The PDK used here is IHP SG13G2 with a modified .lib file: the timing, capacitance and power values were changed, while the .lef, .gds and wire RC files are unchanged. All results below are for the modified .lib, and differ from what the original PDK gives.

## src/rtl/cam_pkg.sv

```systemverilog
// Shared types for the CAM result controller: default widths, result entry, FSM states.
package cam_pkg;

  localparam int unsigned CAM_DW_DEF = 32;
  localparam int unsigned CAM_AW_DEF = 8;

  typedef struct packed {
    logic                  hit;
    logic [CAM_AW_DEF-1:0] addr;
    logic [CAM_DW_DEF-1:0] data;
  } cam_result_t;

  typedef enum logic [1:0] {
    StIdle = 2'd0,
    StWait = 2'd1,
    StAck  = 2'd2
  } cam_state_e;

endpackage

```

## src/rtl/cam_result_fifo.sv

```systemverilog
// Synchronous result FIFO; empty slots read back as all-zero so outputs idle at reset values.
module cam_result_fifo
  import cam_pkg::*;
#(
  parameter int unsigned DEPTH = 4
) (
  input  logic                   clk,
  input  logic                   rst_n,
  input  logic                   push,
  input  cam_result_t            push_data,
  input  logic                   pop,
  output cam_result_t            pop_data,
  output logic                   full,
  output logic                   empty,
  output logic [$clog2(DEPTH):0] count
);

  localparam int unsigned PW = $clog2(DEPTH);
  localparam int unsigned CW = PW + 1;

  cam_result_t   mem_q [DEPTH];
  logic [PW-1:0] wptr_q, rptr_q;
  logic [CW-1:0] count_q;
  logic          do_push, do_pop;

  assign full    = (count_q == CW'(DEPTH));
  assign empty   = (count_q == '0);
  assign do_push = push && !full;
  assign do_pop  = pop && !empty;

  always_ff @(posedge clk) begin
    if (!rst_n) begin
      wptr_q  <= '0;
      rptr_q  <= '0;
      count_q <= '0;
    end else begin
      if (do_push) begin
        mem_q[wptr_q] <= push_data;
        wptr_q        <= wptr_q + PW'(1);
      end
      if (do_pop) begin
        rptr_q <= rptr_q + PW'(1);
      end
      count_q <= count_q + CW'(do_push) - CW'(do_pop);
    end
  end

  assign pop_data = empty ? '0 : mem_q[rptr_q];
  assign count    = count_q;

endmodule

```

## src/rtl/cam_result_ctrl.sv

```systemverilog
// Turns CAM search windows into hit/miss results queued for a ready/valid consumer.
module cam_result_ctrl
  import cam_pkg::*;
#(
  parameter int unsigned CAM_DW     = CAM_DW_DEF,
  parameter int unsigned CAM_AW     = CAM_AW_DEF,
  parameter int unsigned FIFO_DEPTH = 4,
  parameter int unsigned TIMEOUT    = 21
) (
  input  logic                        clk,
  input  logic                        rst_n,
  input  logic                        search_start,
  input  logic                        cam_hit,
  input  logic [CAM_DW-1:0]           cam_data_out,
  input  logic [CAM_AW-1:0]           cam_addr_out,
  output logic                        cam_ack,
  output logic                        res_valid,
  input  logic                        res_ready,
  output logic                        res_hit,
  output logic [CAM_DW-1:0]           res_data,
  output logic [CAM_AW-1:0]           res_addr,
  output logic                        busy,
  output logic [$clog2(FIFO_DEPTH):0] res_count
);

  localparam int unsigned TW = $clog2(TIMEOUT + 1);

  cam_state_e    state_q, state_d;
  logic [TW-1:0] cnt_q, cnt_d;
  logic          push, pop, full, empty;
  cam_result_t   push_data, pop_data;

  always_comb begin
    state_d   = state_q;
    cnt_d     = cnt_q;
    push      = 1'b0;
    push_data = '0;
    unique case (state_q)
      StIdle: begin
        if (search_start) begin
          state_d = StWait;
          cnt_d   = '0;
        end
      end
      StWait: begin
        // A full FIFO freezes the window; the hit checked first so it wins on the last cycle.
        if (!full) begin
          if (cam_hit) begin
            push      = 1'b1;
            push_data = '{hit: 1'b1, addr: cam_addr_out, data: cam_data_out};
            state_d   = StAck;
          end else if (cnt_q == TW'(TIMEOUT - 1)) begin
            push    = 1'b1;
            state_d = StIdle;
          end else begin
            cnt_d = cnt_q + TW'(1);
          end
        end
      end
      StAck:   state_d = StIdle;
      default: state_d = StIdle;
    endcase
  end

  always_ff @(posedge clk) begin
    if (!rst_n) begin
      state_q <= StIdle;
      cnt_q   <= '0;
    end else begin
      state_q <= state_d;
      cnt_q   <= cnt_d;
    end
  end

  cam_result_fifo #(
    .DEPTH(FIFO_DEPTH)
  ) u_fifo (
    .clk      (clk),
    .rst_n    (rst_n),
    .push     (push),
    .push_data(push_data),
    .pop      (pop),
    .pop_data (pop_data),
    .full     (full),
    .empty    (empty),
    .count    (res_count)
  );

  assign res_valid = !empty;
  assign pop       = res_valid && res_ready;
  assign res_hit   = pop_data.hit;
  assign res_addr  = pop_data.addr;
  assign res_data  = pop_data.data;
  assign cam_ack   = (state_q == StAck);
  assign busy      = (state_q != StIdle);

endmodule

```

## config.mk

```make
export PLATFORM = ihp-sg13g2
export DESIGN_NAME = cam_result_ctrl
export DESIGN_NICKNAME = d
export VERILOG_FILES = /design/src/rtl/cam_pkg.sv /design/src/rtl/cam_result_fifo.sv /design/src/rtl/cam_result_ctrl.sv
export SDC_FILE = /design/constraint.sdc
export NUM_CORES = 1
export LEC_CHECK = 0
export BUFFER_PORTS_ARGS = -buffer_cell sg13g2_buf_2
export CAP_MARGIN = 25
export CORE_MARGIN = 25
export CORE_UTILIZATION = 40
export CTS_CLUSTER_SIZE = 7
export DETAILED_ROUTE_END_ITERATION = 12
export LIB_FILES = /design/modified/sg13g2_stdcell_typ_1p20V_25C.lib
export SETUP_SLACK_MARGIN = 0.4
export SYNTH_ARGS = -nofsm -noshare
export SYNTH_HDL_FRONTEND = slang
export SYNTH_SLANG_ARGS = --single-unit
export TNS_END_PERCENT = 10
```

## constraint.sdc

```tcl
create_clock -name clk -period 0.95 [get_ports clk]
set_input_delay 0 -clock clk [delete_from_list [all_inputs] [get_ports clk]]
set_output_delay 0 -clock clk [all_outputs]
set_load 0.05 [all_outputs]
```

## ihp-sg13g2_excerpts/config.mk

```make
# From ihp-sg13g2/config.mk (excerpt)
# The design's config.mk overrides what is set with ?=.
export DONT_USE_CELLS += \
sg13g2_lgcp_1 \
sg13g2_sighold \
sg13g2_slgcp_1 \
sg13g2_dfrbp_2
export IO_PLACER_V ?= Metal2
export IO_PLACER_H ?= Metal3
export CORE_MARGIN ?= 17.5
export PLACE_DENSITY ?= 0.65
export MIN_ROUTING_LAYER    ?= Metal2
export MAX_ROUTING_LAYER    ?= Metal5
```

## ihp-sg13g2_excerpts/tech.lef

```lef
# From ihp-sg13g2/lef/sg13g2_tech.lef (excerpt)
LAYER Metal2
  TYPE ROUTING ;
  DIRECTION VERTICAL ;
  PITCH 0.48 ;
  WIDTH 0.20 ;
END Metal2
LAYER Metal3
  TYPE ROUTING ;
  DIRECTION HORIZONTAL ;
  PITCH 0.42 ;
  WIDTH 0.20 ;
END Metal3
LAYER Metal4
  TYPE ROUTING ;
  DIRECTION VERTICAL ;
  PITCH 0.48 ;
  WIDTH 0.20 ;
END Metal4
LAYER Metal5
  TYPE ROUTING ;
  DIRECTION HORIZONTAL ;
  PITCH 0.42 ;
  WIDTH 0.20 ;
END Metal5
# From ihp-sg13g2/lef/sg13g2_stdcell.lef (excerpt)
SITE CoreSite
  CLASS CORE ;
  SIZE 0.48 BY 3.78 ;
END CoreSite
```

## ihp-sg13g2_excerpts/setRC.tcl

```tcl
# From ihp-sg13g2/setRC.tcl (excerpt)
# kohm/um and pF/um, for estimates until the routed wires are extracted.
set_layer_rc -layer Metal2 -resistance 2.53519E-03 -capacitance 1.69121E-04
set_layer_rc -layer Metal3 -resistance 1.54329E-03 -capacitance 1.82832E-04
set_layer_rc -layer Metal4 -resistance 6.31424E-04 -capacitance 1.66454E-04
set_layer_rc -layer Metal5 -resistance 6.84051E-04 -capacitance 8.57431E-05
set_wire_rc -signal -resistance 2.07259E-03 -capacitance 1.73072E-04
set_wire_rc -clock -resistance 2.48603E-03 -capacitance 1.44812E-04
```

## ihp-sg13g2_excerpts/modified/cells.lib

```liberty
/* modified .lib (not the original values) */
/* Excerpt of the modified library that the flow read. Cells: for some kinds of gate, the type with
   the most total area after synthesis of the first run. Some cells of the worst setup path after
   layout of the first run are included. Delay tables are given for some arcs of that path, cut to
   the rows and columns near its slews and loads. Where several tables fit an arc's edges, the
   slowest sets its delay; tables that set no delay on this path are left out. The other tables are
   samples, cut to their first index points. Other cells, attributes and tables are omitted. */
/* /design/modified/sg13g2_stdcell_typ_1p20V_25C.lib (modified) */
library (sg13g2_stdcell_typ_1p20V_25C) {
  delay_model : table_lookup;
  capacitive_load_unit (1,pf);
  leakage_power_unit : "1pW";
  time_unit : "1ns";
  voltage_unit : "1V";
  input_threshold_pct_fall : 50;
  input_threshold_pct_rise : 50;
  nom_voltage : 1.2;
  output_threshold_pct_fall : 50;
  output_threshold_pct_rise : 50;
  slew_lower_threshold_pct_fall : 20;
  slew_lower_threshold_pct_rise : 20;
  slew_upper_threshold_pct_fall : 80;
  slew_upper_threshold_pct_rise : 80;
  power_lut_template (POWER_7x7ds1) {
    variable_1 : input_transition_time;
    variable_2 : total_output_net_capacitance;
  }
  lu_table_template (TIMING_DELAY_7x7ds1) {
    variable_1 : input_net_transition;
    variable_2 : total_output_net_capacitance;
  }
  power_lut_template (passive_POWER_7x1ds1) {
    variable_1 : input_transition_time;
  }
  cell (sg13g2_a21oi_1) {
    area : 9.072;
    cell_leakage_power : 123.635;
    pin (Y) {
      direction : "output";
      function : "!((A1*A2)+B1)";
      timing () {
        related_pin : "A1";
        timing_sense : negative_unate;
        timing_type : combinational;
        cell_rise (TIMING_DELAY_7x7ds1) {
          index_1 ("0.0186, 0.0966");
          index_2 ("0.001, 0.0234, 0.039");
          values ( \
            "0.0318989, 0.121518, 0.18274", \
            "0.0494005, 0.14359, 0.205101" \
          );
        }
      }
    }
    pin (A1) {
      direction : "input";
      capacitance : 0.00337559;
    }
    pin (A2) {
      direction : "input";
      capacitance : 0.00341543;
    }
    pin (B1) {
      direction : "input";
      capacitance : 0.00322368;
    }
  }
  cell (sg13g2_and2_1) {
    area : 9.072;
    cell_leakage_power : 195.406;
    pin (X) {
      direction : "output";
      function : "(A*B)";
    }
    pin (A) {
      direction : "input";
      capacitance : 0.00251713;
    }
    pin (B) {
      direction : "input";
      capacitance : 0.00251076;
    }
  }
  cell (sg13g2_and4_1) {
    area : 14.5152;
    pin (X) {
      direction : "output";
      function : "(A*B*C*D)";
      timing () {
        related_pin : "B";
        timing_sense : positive_unate;
        timing_type : combinational;
        cell_rise (TIMING_DELAY_7x7ds1) {
          index_1 ("0.0186, 0.0966");
          index_2 ("0.001, 0.0234");
          values ( \
            "0.123756, 0.204473", \
            "0.152335, 0.233329" \
          );
        }
      }
    }
    pin (A) {
      direction : "input";
      capacitance : 0.00234607;
    }
    pin (B) {
      direction : "input";
      capacitance : 0.00247083;
    }
    pin (C) {
      direction : "input";
      capacitance : 0.00246628;
    }
    pin (D) {
      direction : "input";
      capacitance : 0.00247416;
    }
  }
  cell (sg13g2_buf_16) {
    area : 45.36;
    cell_leakage_power : 2327.46;
    pin (X) {
      direction : "output";
      function : "A";
      internal_power () {
        related_pin : "A";
        rise_power (POWER_7x7ds1) {
          index_1 ("0.0186, 0.0966, 0.174");
          index_2 ("0.001, 0.3744, 0.624");
          values ( \
            "0.0717825, 0.0798821, 0.0804219", \
            "0.0706538, 0.0762756, 0.0781413", \
            "0.0718036, 0.0750435, 0.075602" \
          );
        }
      }
    }
    pin (A) {
      direction : "input";
      capacitance : 0.0177319;
    }
  }
  cell (sg13g2_buf_8) {
    area : 23.5872;
    pin (X) {
      direction : "output";
      function : "A";
      timing () {
        related_pin : "A";
        timing_sense : positive_unate;
        timing_type : combinational;
        cell_rise (TIMING_DELAY_7x7ds1) {
          index_1 ("0.0186, 0.0966, 0.174");
          index_2 ("0.001, 0.1872, 0.312");
          values ( \
            "0.0346396, 0.0798008, 0.106998", \
            "0.0580807, 0.103971, 0.131076", \
            "0.0733311, 0.120439, 0.147486" \
          );
        }
      }
    }
    pin (A) {
      direction : "input";
      capacitance : 0.00890841;
    }
  }
  cell (sg13g2_dfrbpq_1) {
    area : 48.9888;
    cell_leakage_power : 581.988;
    pin (Q) {
      direction : "output";
      function : "IQ";
    }
    pin (CLK) {
      direction : "input";
      capacitance : 0.00296356;
      internal_power () {
        rise_power (passive_POWER_7x1ds1) {
          index_1 ("0.0186, 0.0966");
          values ( \
            "0.00883744, 0.0085284" \
          );
        }
      }
    }
    pin (D) {
      direction : "input";
      capacitance : 0.00151899;
    }
    pin (RESET_B) {
      direction : "input";
      capacitance : 0.00544273;
    }
    ff (IQ,IQN) {
      clear : "RESET_B'";
      clocked_on : "CLK";
      next_state : "D";
    }
  }
  cell (sg13g2_dfrbpq_2) {
    area : 50.8032;
    pin (Q) {
      direction : "output";
      function : "IQ";
      timing () {
        related_pin : "CLK";
        timing_sense : non_unate;
        timing_type : rising_edge;
        cell_fall (TIMING_DELAY_7x7ds1) {
          index_1 ("0.0186, 0.0966");
          index_2 ("0.001, 0.0468");
          values ( \
            "0.085066, 0.116876", \
            "0.10423, 0.136004" \
          );
        }
      }
    }
    pin (CLK) {
      direction : "input";
      capacitance : 0.00297359;
    }
    pin (D) {
      direction : "input";
      capacitance : 0.00152291;
    }
    pin (RESET_B) {
      direction : "input";
      capacitance : 0.00548987;
    }
    ff (IQ,IQN) {
      clear : "RESET_B'";
      clocked_on : "CLK";
      next_state : "D";
    }
  }
  cell (sg13g2_inv_1) {
    area : 5.4432;
    cell_leakage_power : 127.896;
    pin (Y) {
      direction : "output";
      function : "!(A)";
      timing () {
        related_pin : "A";
        timing_sense : negative_unate;
        timing_type : combinational;
        cell_rise (TIMING_DELAY_7x7ds1) {
          index_1 ("0.0186, 0.0966");
          index_2 ("0.001, 0.0234");
          values ( \
            "0.0111049, 0.0458443", \
            "0.02151, 0.0687847" \
          );
        }
      }
    }
    pin (A) {
      direction : "input";
      capacitance : 0.00278143;
    }
  }
  cell (sg13g2_mux2_1) {
    area : 18.144;
    cell_leakage_power : 566.58;
    pin (X) {
      direction : "output";
      function : "(!S*A0)+(S*A1)";
      timing () {
        related_pin : "S";
        timing_sense : negative_unate;
        timing_type : combinational;
        when : "(A0 * !A1)";
        cell_fall (TIMING_DELAY_7x7ds1) {
          index_1 ("0.0186, 0.0966, 0.174");
          index_2 ("0.001, 0.0234");
          values ( \
            "0.0817781, 0.120764", \
            "0.101475, 0.140418", \
            "0.114027, 0.1529" \
          );
        }
      }
      internal_power () {
        related_pin : "S";
        rise_power (POWER_7x7ds1) {
          index_1 ("0.0186, 0.0966");
          index_2 ("0.001, 0.0234, 0.039");
          values ( \
            "0.00789679, 0.00822791, 0.00825184", \
            "0.00781732, 0.00813166, 0.00818246" \
          );
        }
      }
    }
    pin (A0) {
      direction : "input";
      capacitance : 0.00264152;
    }
    pin (A1) {
      direction : "input";
      capacitance : 0.00274038;
    }
    pin (S) {
      direction : "input";
      capacitance : 0.00479779;
    }
  }
  cell (sg13g2_nand3b_1) {
    area : 12.7008;
    cell_leakage_power : 188.334;
    pin (Y) {
      direction : "output";
      function : "!(!A_N*B*C)";
      timing () {
        related_pin : "A_N";
        timing_sense : positive_unate;
        timing_type : combinational;
        cell_fall (TIMING_DELAY_7x7ds1) {
          index_1 ("0.0186, 0.0966, 0.174");
          index_2 ("0.001, 0.0234");
          values ( \
            "0.0464503, 0.130575", \
            "0.0657025, 0.149839", \
            "0.0775505, 0.161732" \
          );
        }
      }
    }
    pin (A_N) {
      direction : "input";
      capacitance : 0.00255594;
    }
    pin (B) {
      direction : "input";
      capacitance : 0.00341905;
    }
    pin (C) {
      direction : "input";
      capacitance : 0.00343832;
    }
  }
  cell (sg13g2_nor2_1) {
    area : 7.2576;
    cell_leakage_power : 123.556;
    pin (Y) {
      direction : "output";
      function : "!(A+B)";
      timing () {
        related_pin : "A";
        timing_sense : negative_unate;
        timing_type : combinational;
        cell_rise (TIMING_DELAY_7x7ds1) {
          index_1 ("0.0186, 0.0966, 0.174");
          index_2 ("0.001, 0.0234, 0.039");
          values ( \
            "0.0331388, 0.136604, 0.20753", \
            "0.0518324, 0.161192, 0.232356", \
            "0.0619897, 0.182645, 0.254717" \
          );
        }
      }
    }
    pin (A) {
      direction : "input";
      capacitance : 0.00346638;
    }
    pin (B) {
      direction : "input";
      capacitance : 0.00332773;
    }
  }
  cell (sg13g2_o21ai_1) {
    area : 9.072;
    cell_leakage_power : 174.763;
    pin (Y) {
      direction : "output";
      function : "!((A1+A2)*B1)";
      timing () {
        related_pin : "A1";
        timing_sense : negative_unate;
        timing_type : combinational;
        cell_rise (TIMING_DELAY_7x7ds1) {
          index_1 ("0.0186, 0.0966, 0.174");
          index_2 ("0.001, 0.0234, 0.039");
          values ( \
            "0.0621626, 0.207973, 0.307815", \
            "0.0886739, 0.23811, 0.338215", \
            "0.105912, 0.263901, 0.364373" \
          );
        }
      }
    }
    pin (A1) {
      direction : "input";
      capacitance : 0.00421444;
    }
    pin (A2) {
      direction : "input";
      capacitance : 0.00417575;
    }
    pin (B1) {
      direction : "input";
      capacitance : 0.00401204;
    }
  }
  cell (sg13g2_or2_1) {
    area : 9.072;
    cell_leakage_power : 265.407;
    pin (X) {
      direction : "output";
      function : "(A+B)";
      timing () {
        related_pin : "A";
        timing_sense : positive_unate;
        timing_type : combinational;
        cell_rise (TIMING_DELAY_7x7ds1) {
          index_1 ("0.0186, 0.0966");
          index_2 ("0.001, 0.0234, 0.039");
          values ( \
            "0.0315654, 0.068511, 0.0928334", \
            "0.052377, 0.0896157, 0.113968" \
          );
        }
      }
    }
    pin (A) {
      direction : "input";
      capacitance : 0.00301187;
    }
    pin (B) {
      direction : "input";
      capacitance : 0.00280249;
    }
  }
  cell (sg13g2_tiehi) {
    area : 7.2576;
    cell_leakage_power : 70.8406;
    pin (L_HI) {
      direction : "output";
      function : "1";
    }
  }
  cell (sg13g2_xor2_1) {
    area : 14.5152;
    cell_leakage_power : 219.932;
    pin (X) {
      direction : "output";
      function : "(A^B)";
      timing () {
        related_pin : "A";
        timing_sense : non_unate;
        timing_type : combinational;
        cell_rise (TIMING_DELAY_7x7ds1) {
          index_1 ("0.0186, 0.0966");
          index_2 ("0.001, 0.0234, 0.039");
          values ( \
            "0.0375848, 0.122027, 0.179861", \
            "0.0558973, 0.143211, 0.201233" \
          );
        }
      }
    }
    pin (A) {
      direction : "input";
      capacitance : 0.00499838;
    }
    pin (B) {
      direction : "input";
      capacitance : 0.00446798;
    }
  }
}
```

# results with the modified .lib
# Word level (Yosys, flattened, before mapping)
# Memories as Yosys holds them, arrays and structs flattened. A register that Yosys moved wholly into a read port is not among the register bits.
# Index checks and enable logic that the tools add are counted.
# Widths: inputs -> output; s select.
# word_totals
regBits	14
ram_bits	164
in_bits	45
elab_cells	54
mem_count	1
# memory_table
memory	depth	width	rd	rd_clocked_by_memory_dff	wr	line	rtl
u_fifo.mem_q	4	41	1	1	1	cam_result_fifo.sv:21	cam_result_t mem_q [DEPTH];
# op_classes
add_sub_neg	5
eq_ne	9
muxes	23
reduce_logical	11
# op_table
op	count
$mux 41	4
$mux 5	4
$mux 2	6
$pmux 5 s2	1
$ne 2x2->1 const B	4
$mux 1	7
$add 5x1->5 const B	1
$eq 5x5->1 const B	1
$reduce_and 5->1	1
$add 2x1->2 const B	2
$pmux 2 s2	1
$reduce_bool 2->1	2
$add 3x1->3	1
$eq 3x3->1 const B	1
$logic_and 1x1->1	3
$logic_not 3->1	1
$ne 3x3->1 const B	1
$reduce_and 3->1	1
$sub 3x1->3	1
$eq 2x1->1 const B	1
$eq 2x2->1 const B	1
$logic_not 1->1	2
$logic_not 2->1	1

# Longest topological paths before layout
# Gate-level depths: netlist of the first run.
# depth
word_depth	9
ltp_mapped	7
mapped_depth_nobuf	4

# Cells and area by module
# From an unflattened synthesis of the first run, not the netlist that was laid out.
# hier_totals
hier_cells	607
hier_area_um2	15583.9
# by_module_without_submodules
module	n_inst	cells_per_inst	area_each_um2
cam_result_fifo	1	504	14264.8
cam_result_ctrl	1	103	1319.1

# Worst setup path before layout of the first run
# Ideal clock, no wire load.
# synth_path
kind	reg-to-reg
from	register u_fifo.count_q[1], in the netlist u_fifo.count[1]
to	memory u_fifo.mem_q[1][10] (netlist bit)
setup_ns	0.060
arrival_time_ns	0.778
t_required_ns	0.890
slack_ns	0.113
path_stages_with_launch	8
path_buffers	3
period_less_slack_ns	0.837
path_cell_list	dfrbpq_1 -> buf_1 -> nor2_2 -> a21oi_2 -> and4_1 -> buf_8 -> buf_16 -> mux2_1
# synth_between
elab_chain_len	7
# synth_rtl
item	line	rtl
start, declared	cam_result_fifo.sv:23	logic [CW-1:0] count_q;
start signal, assigned	cam_result_fifo.sv:44	count_q <= count_q + CW'(do_push) - CW'(do_pop);
$eq 3x3->1 *	cam_result_fifo.sv:26	assign full = (count_q == CW'(DEPTH));
$mux 1	cam_result_ctrl.sv:47	if (!full) begin
$mux 1	cam_result_ctrl.sv:38	unique case (state_q)
$logic_and 1x1->1	cam_result_fifo.sv:28	assign do_push = push && !full;
$mux 1	cam_result_fifo.sv:37	if (do_push) begin
$mux 1	cam_result_fifo.sv:32	if (!rst_n) begin
$mux 1 (implied by the code)	cam_result_fifo.sv:38	mem_q[wptr_q] <= push_data;
end, declared	cam_result_fifo.sv:21	
# Mark *: on every way between the ends. The rest lies on a longest branch, timed or not.

# Final worst setup path of the first run
# layout_path
from	register cnt_q[3]
to	memory u_fifo.mem_q[2][19] (netlist bit)
# layout_between
elab_chain_len	9
# layout_rtl
item	line	rtl
start, declared	cam_result_ctrl.sv:29	logic [TW-1:0] cnt_q, cnt_d;
start signal, assigned	cam_result_ctrl.sv:71	cnt_q <= cnt_d;
$eq 5x5->1	cam_result_ctrl.sv:52	end else if (cnt_q == TW'(TIMEOUT - 1)) begin
$mux 1	cam_result_ctrl.sv:52	
$mux 1	cam_result_ctrl.sv:48	if (cam_hit) begin
$mux 1	cam_result_ctrl.sv:47	
$mux 1	cam_result_ctrl.sv:38	
$logic_and 1x1->1	cam_result_fifo.sv:28	
$mux 1	cam_result_fifo.sv:37	
$mux 1	cam_result_fifo.sv:32	
$mux 1 (implied by the code)	cam_result_fifo.sv:38	
# No other way between the ends.

# Use of the excerpt's cells after synthesis of the first run
# synth_cell_usage
lib_cell	count	area_um2
dfrbpq_1	180	8818.0
mux2_1	164	2975.6
buf_16	18	816.5
and2_1	84	762.0
buf_8	5	117.9
nand3b_1	8	101.6
o21ai_1	10	90.7
nor2_1	10	72.6
and4_1	4	58.1
inv_1	9	49.0
a21oi_1	5	45.4
xor2_1	3	43.5
or2_1	3	27.2
tiehi	1	7.3
other types (17)	120	2306.0
total	624	16291.4

# Worst setup path after layout of the first run, arc by arc
# Extracted parasitics: loads include the wires, and delays are computed at the effective capacitance, not at the whole load.
# layout_path_start
kind	reg-to-reg
launch_clk_at_ns	0.2156
# layout_path_arcs
lib_cell	arc	edges	input_wire_delay_ns	input_transition_ns	load_pF	arc_delay_ns
dfrbpq_2	CLK->Q	rise->fall	0.0000	0.0162	0.0088	0.0899
nand3b_1	A_N->Y	fall->fall	0.0000	0.0141	0.0056	0.0624
o21ai_1	A1->Y	fall->rise	0.0000	0.0430	0.0037	0.0882
buf_2	A->X	rise->rise	0.0000	0.0684	0.0200	0.0677
and4_1	B->X	rise->rise	0.0002	0.0321	0.0181	0.1901
buf_8	A->X	rise->rise	0.0003	0.0934	0.0784	0.0743
buf_4	A->X	rise->rise	0.0039	0.0338	0.0430	0.0698
mux2_1	S->X	rise->fall	0.0008	0.0358	0.0036	0.0907
# layout_capture
arrival_time_ns	0.9539
t_required_ns	1.1126
slack_ns	0.1587

# results with the modified .lib
==> results.yml, run 1 <==
status:
  outcome: "finished with violations"
  violations: "fanout limit"
floorplan:
  die_x_um: 252
  die-area_um2: 63400
  die_h_um: 252
  fp-row-count: 53
  start_util_pct: 40.4
  taps: 0
  core_um2: 40300
  ios: 92
finish:
  fillers: 2108
  register_area_um2: 8840
  drive_above_1_share_pct: 21.6
  postLayoutCoreUtil_pct: 53.3
  area_growth_pct: 31.8
  multi_input_area_um2: 6270
  fin_area_um2: 21500
  stdcell_count: 1046
  n_antenna_cell: 0
  fin_nets: 1081
synth:
  ys_seq_area_share_pct: 54.1
  synth.most_common_cell: "dfrbpq_1"
  netlist_area_um2: 16300
  synth_cell_types: 31
  ys_ff_latch: 180
  syn_inst: 624
  synth_top_area_share_pct: 54.1
  yosys-top-cells-area: "dfrbpq_1, mux2_1, mux4_1, buf_16, and2_1"
  yosysTopAreaCell: "dfrbpq_1"
  synthFlopType: "dfrbpq_1"
  synth_area_per_cell_um2: 26.1
  synth_common_cells: "dfrbpq_1, mux2_1, and2_1, mux4_1, buf_1"
  yosys_warnings: 1
timing:
  rsz0062_at_grt: "true"
  tightest_slew_ns: 0.226
  drv_fanout: 1
  period_needed_ns: 0.791
  hold_viol: 0
  worst_clock_skew_ns: 0.00855
  setup_violations: 0
  tns_ns: 0
  slew_violations: 0
  slew-limit-headroom_pct: 91.0
  fmax_ghz: 1.26
  period_share_pct: 83.3
power_and_ir_drop:
  peakVddDrop_mv: 18.8
  power.share.combinational_pct: 8.4
  internal_power_mw: 14.3
  power.density_nw_per_um2: 813
  leakagePower_nw: 1770
  swShare_pct: 18.3
  p_clk_share_pct: 42.4
  p_sw_mw: 3.19
  power_frac_seq_pct: 49.2
critical_path:
  crit_path_max_incr_delay_ns: 0.19
  r2r_slack_ns: 0.16
  path_cells: "nand3b_1, o21ai_1, buf_2, and4_1, buf_8, buf_4, mux2_1"
  crit_buf_inv: 3
  cp.arrival_ns: 0.95
  end_kind: "flip-flop"
  worst_setup_path_start_kind: "flip-flop"
  cp_top_family: "simple AND/OR/NAND/NOR gates"
  path_max_fanout: 6
  worstReg2RegEnd: "u_fifo.mem_q[2][19]$_DFFE_PP_"
  r2r_start: "cnt_q[3]$_SDFFE_PN0P_"
  required_ns: 1.11
  ff2ff_path_depth: 7
  cp_slowest_cell: "and4_1"
  criticalPathCategory: "flip-flop to flip-flop"
cts:
  h-tree-depth: 5
  cts_made_buffers: 49
  clk_pin_slew_ns: 0.02
  cts_buffer_depth: 3
  clock_latency_ns: 0.22
  cts.sinks: 180
  cts_root_buf: "buf_8"
  tritoncts: "done"
run:
  maxCapViolCount: 0
global_routing:
  grt_pass1_wl_um: 43200
  gr-usage-all-layers_pct: 5.98
  grt_max_degree: 17
  gr-total-overflow: 0
  grt_pass1_vias: 6223
  antenna_found_initial: 0
routing:
  firstDrtPassIters: 4
  num_vias: 5586
  wl_metal3_um: 13000
  routed_wl_um: 28200
  wl_metal2_um: 14700
  ant_nets: 0
  first_iter_violations: 154
  metal4_length_um: 403
  routed_via_density: 5.34
  route.detailed.wl_per_inst_um: 26.9
  drc: 0
min_path:
  hold_end: "u_fifo.mem_q[0][26]$_DFFE_PP_"
  hp-start: "cam_data_out[26]"
  hold_depth: 3
  hp-class: "input port to flip-flop"
place:
  post-dp-hpwl_um: 20700
  gp_congestion: 0.487
  dp_cells: 915
  place_area_um2: 18000
  port_buffers: 91
-- layout by cell type, fill, tap and decap left out, types with 4 or more instances in the layout --
| cell type | Yosys | layout |
|---|---|---|
| nor2_1 | 10 | 10 |
| buf_4 | 1 | 22 |
| o21ai_1 | 10 | 10 |
| nand2_1 | 5 | 5 |
| mux2_1 | 164 | 164 |
| buf_8 | 5 | 78 |
| and3_1 | 7 | 7 |
| tiehi | 1 | 180 |
| buf_1 | 24 | 35 |
| dfrbpq_2 | 0 | 10 |
| mux4_1 | 41 | 41 |
| dlygate4sd3_1 | 0 | 43 |
| and2_2 | 0 | 5 |
| a21oi_1 | 5 | 5 |
| nand3b_1 | 8 | 8 |
| inv_1 | 9 | 21 |
| nor2b_1 | 5 | 4 |
| nand4_1 | 7 | 7 |
| nand3_1 | 11 | 11 |
| and2_1 | 84 | 79 |
| buf_2 | 5 | 82 |
| buf_16 | 18 | 24 |
| dfrbpq_1 | 180 | 170 |
-- cell type report --
| cell class | count | area share (%) |
|---|---|---|
| clock buffers | 49 | 7.00 |
| clock inverters | 12 | 0.304 |
| inverters | 9 | 0.228 |
| multi-input cells | 381 | 29.2 |
| flip-flops and latches | 180 | 41.1 |
| tie cells | 180 | 6.08 |
| repair buffers | 235 | 16.0 |
-- worst max-delay path by stage --
stage	startpoint	cells past startpoint	end
global route	cnt_q[2]$_SDFFE_PN0P_	7	u_fifo.mem_q[2][31]$_DFFE_PP_
floorplan	cnt_q[0]$_SDFFE_PN0P_	7	u_fifo.mem_q[1][10]$_DFFE_PP_
global placement	cnt_q[2]$_SDFFE_PN0P_	6	u_fifo.mem_q[2][26]$_DFFE_PP_
finish	cnt_q[3]$_SDFFE_PN0P_	7	u_fifo.mem_q[2][19]$_DFFE_PP_
detailed placement	cnt_q[2]$_SDFFE_PN0P_	6	u_fifo.mem_q[3][33]$_DFFE_PP_
CTS	u_fifo.count[0]$_SDFF_PN0_	7	res_data[21]
-- through the flow --
step | hold slack (ns) | total power, mW | setup slack [ns]
after floorplan | 0.0824 | 9.53 | 0.172
after global placement | 0.130 | 9.81 | 0.0392
after detailed placement | 0.133 | 9.82 | 0.00692
after CTS | 0.000105 | 17.6 | 0.172
after global routing | 0.00974 | 18.1 | 0.114
final | 0.0305 | 17.5 | 0.159
-- tightest hold or removal path: cells and delay by family --
kind	cells	cell delay, ns
simple gates	1	0.12
mux	1	0.08
buf+inv	1	0.03
-- routing by layer --
| metal | global-route usage (%) | part of all wire (%) |
|---|---|---|
| Metal3 | 9.96 | 46 |
| Metal2 | 14.4 | 52 |
| Metal4 | 0.0344 | 1.4 |
| Metal5 | 0 | 0 |
-- state kept, by name (all words and copies together) (netlist names), named ones only --
| signal | flops |
|---|---|
| u_fifo.rptr_q | 2 |
| state_q | 2 |
| u_fifo.count | 3 |
| u_fifo.mem_q | 164 |
| u_fifo.wptr_q | 2 |
| cnt_q | 5 |
-- power groups by stage --
stage	Combinational, mW	Sequential (mW)	Clock [mW]
global route	1.59	8.61	7.87
CTS	1.44	8.60	7.53
finish	1.48	8.60	7.40
floorplan	0.922	8.61	0
global placement	1.16	8.64	0
detailed placement	1.17	8.65	0
-- what timing repair did --
action,4_1_cts,5_1_grt
endpoints found under the hold margin,156,8
pin swaps,7,4
endpoints found under the setup margin,221,225
gates resized for setup,123,27
setup buffers,21,6
hold buffers,41,2
-- cells by family (layout without fill, tap and decap cells) --
kind of cell    count (synthesis)  in the layout  synth area share, %
buf+inv                        62            305                 7.47
xor+xnor                        3              3                0.267
flops                         180            180                 54.1
compound gates                 23             23                 1.45
other cells                     1            180               0.0445
mux                           205            205                 27.9
simple gates                  150            150                 8.79
Note: power is estimated with default switching activity, not from simulation.
==> inputs of run 2 (changes only) <==
ABC_AREA = 1   (was not set)
clock period = 0.8 ns   (was 0.95 ns; I/O delays follow)
# results with the modified .lib
==> results.yml, run 2 <==
status:
  outcome: "finished with violations"
  violations: "fanout limit"
cts:
  clock_latency_ns: 0.22
  tritoncts: "done"
  hold_buffers: 43
  cts_root_buf: "buf_8"
  cts_buffer_depth: 3
  h-tree-depth: 5
  cts_made_buffers: 49
  clk_pin_slew_ns: 0.02
  cts.sinks: 180
power_and_ir_drop:
  power.density_nw_per_um2: 811
  leakagePower_nw: 1850
  internal_power_mw: 16.9
  peakVddDrop_mv: 29.5
  power_frac_seq_pct: 47.4
  p_sw_mw: 4.54
  swShare_pct: 21.1
  p_clk_share_pct: 41.6
  power.share.combinational_pct: 11.0
timing:
  setup_violations: 0
  rsz0062_at_grt: "true"
  tns_ns: 0
  drv_fanout: 1
  slew_violations: 0
  worst_clock_skew_ns: 0.00517
  tightest_slew_ns: 0.175
  slew-limit-headroom_pct: 93.0
  layout_setup_ws_ns: 0.0179
  hold_viol: 0
  hold-worst-slack_ns: 0.00240
  period_share_pct: 97.8
  fmax_ghz: 1.28
  period_needed_ns: 0.782
global_routing:
  grt_use_metal2_pct: 18.7
  gr-usage-all-layers_pct: 7.57
  grt_pass1_wl_um: 61700
  grtUsagemetal3_pct: 12.2
  antenna_found_initial: 0
  use_metal4_pct: 0.0186
  grt-busiest-layer: "Metal2"
  gr-total-overflow: 0
  grt_max_degree: 17
  grt_pass1_vias: 9337
floorplan:
  die_h_um: 265
  die_x_um: 265
  taps: 0
  start_util_pct: 40.7
  core_um2: 45300
  die-area_um2: 70100
  fp-row-count: 56
  ios: 92
synth:
  yosysTopAreaCell: "dfrbpq_1"
  synthFlopType: "dfrbpq_1"
  syn_inst: 1321
  synth_area_per_cell_um2: 14.0
  netlist_area_um2: 18500
  synth_common_cells: "nand2_1, dfrbpq_1, inv_1, nand2b_1, nand2_2"
  synth_cell_types: 27
  synth.most_common_cell: "nand2_1"
  synth_top_area_share_pct: 47.8
  ys_ff_latch: 180
  ys_seq_area_share_pct: 47.8
  yosys_warnings: 1
  yosys-top-cells-area: "dfrbpq_1, nand2_1, nand2b_1, nand2_2, inv_1"
routing:
  metal4_length_um: 881
  wl_metal2_um: 21600
  routed_wl_um: 39900
  wl_metal3_um: 17400
  firstDrtPassIters: 5
  drc: 0
  ant_nets: 0
  first_iter_violations: 395
  route.detailed.wl_per_inst_um: 22.7
  num_vias: 8832
  routed_via_density: 5.04
min_path:
  hp-class: "input port to flip-flop"
  hold_depth: 6
finish:
  n_antenna_cell: 0
  top_register: "u_fifo.mem_q"
  drive_above_1_share_pct: 36.0
  final_cell_mix: "nand2_2, nand2_1, tiehi"
  fillers: 2385
  fin_nets: 1789
  stdcell_count: 1754
  area_growth_pct: 43.4
  largest_reg_flops: 164
  final_common_cell: "nand2_2"
critical_path:
  r2r_start: "cnt_q[0]$_SDFFE_PN0P_"
  cp.arrival_ns: 0.78
  required_ns: 0.80
  ff2ff_path_depth: 13
  end_kind: "output port"
  criticalPathCategory: "flip-flop to output port"
  path_max_fanout: 6
  worstReg2RegEnd: "u_fifo.mem_q[0][22]$_DFFE_PP_"
  worst_setup_path_start_kind: "flip-flop"
  r2r_slack_ns: 0.05
  cp-endpoint: "res_data[29]"
place:
  dp_cells: 1636
  gp_congestion: 0.496
  post-dp-hpwl_um: 28300
  post-place-ws_ns: 0.0820
  port_buffers: 91
run:
  maxCapViolCount: 0
[run 2: timing repair]
item	in CTS	in global routing
setup buffers	10	4
pin swaps	165	91
gates resized for setup	492	98
endpoints found under the hold margin	171	1
setup endpoints to repair	227	227
gates cloned	0	0
[run 2: area by class of cell]
| type | count | area [um2] | area share (%) |
|---|---|---|---|
| multi-input combinational | 901 | 8220 | 31.1 |
| sequential | 180 | 8840 | 33.4 |
| tie | 180 | 1310 | 4.93 |
| clock buffer | 49 | 1500 | 5.68 |
| inverter | 165 | 1070 | 4.04 |
| clock inverter | 12 | 65.3 | 0.247 |
| timing repair buffer | 267 | 5480 | 20.7 |
[run 2: worst max-delay path, stage by stage, from the launching register on]
cell      delay [ns]
dfrbpq_2        0.11
buf_8           0.06
buf_16          0.05
buf_8           0.04
nand2b_1        0.02
inv_1           0.01
o21ai_1         0.14
nand2_1         0.06
inv_2           0.02
buf_8           0.05
[run 2: cells by family after synthesis]
family                 share of synthesized area (%)
buffers and inverters                           12.0
AND/OR/NAND/NOR                                 35.7
flip-flops                                      47.8
AO/OA/AOI/OAI                                   4.42
other                                         0.0393
XOR/XNOR                                      0.0786
[run 2: metrics by stage]
stage	util [%]	area, um2	total power, mW
floorplan	-	19800	11.3
global placement	45.4	20600	11.9
detailed placement	45.4	20600	11.9
CTS	57.2	25900	21.4
global route	58.4	26500	22.2
finish	58.4	26500	21.5
[run 2: how the worst min path moves through the flow]
stage | startpoint | end | slack [ns]
final | cam_hit | state_q[1]$_SDFFE_PN0P_ | 0.002
after global routing | cam_hit | state_q[1]$_SDFFE_PN0P_ | -0.01
after CTS | cam_hit | state_q[1]$_SDFFE_PN0P_ | -0.01
after detailed placement | search_start | state_q[0]$_SDFFE_PN0P_ | 0.12
after global placement | search_start | state_q[0]$_SDFFE_PN0P_ | 0.12
after floorplan | search_start | state_q[0]$_SDFFE_PN0P_ | 0.07
[run 2: routing by layer]
layer	up-vias	part of all wire, %
Metal2	3905	54
Metal5	-	0.063
Metal3	138	44
Metal4	7	2.2
Metal1	4782	-
[run 2: power groups by stage]
| stage | Clock (mW) | Combinational (mW) | Sequential [mW] |
|---|---|---|---|
| floorplan | 0 | 1.14 | 10.2 |
| global placement | 0 | 1.65 | 10.2 |
| detailed placement | 0 | 1.67 | 10.2 |
| CTS | 8.98 | 2.22 | 10.2 |
| global route | 9.40 | 2.61 | 10.2 |
| finish | 8.93 | 2.37 | 10.2 |
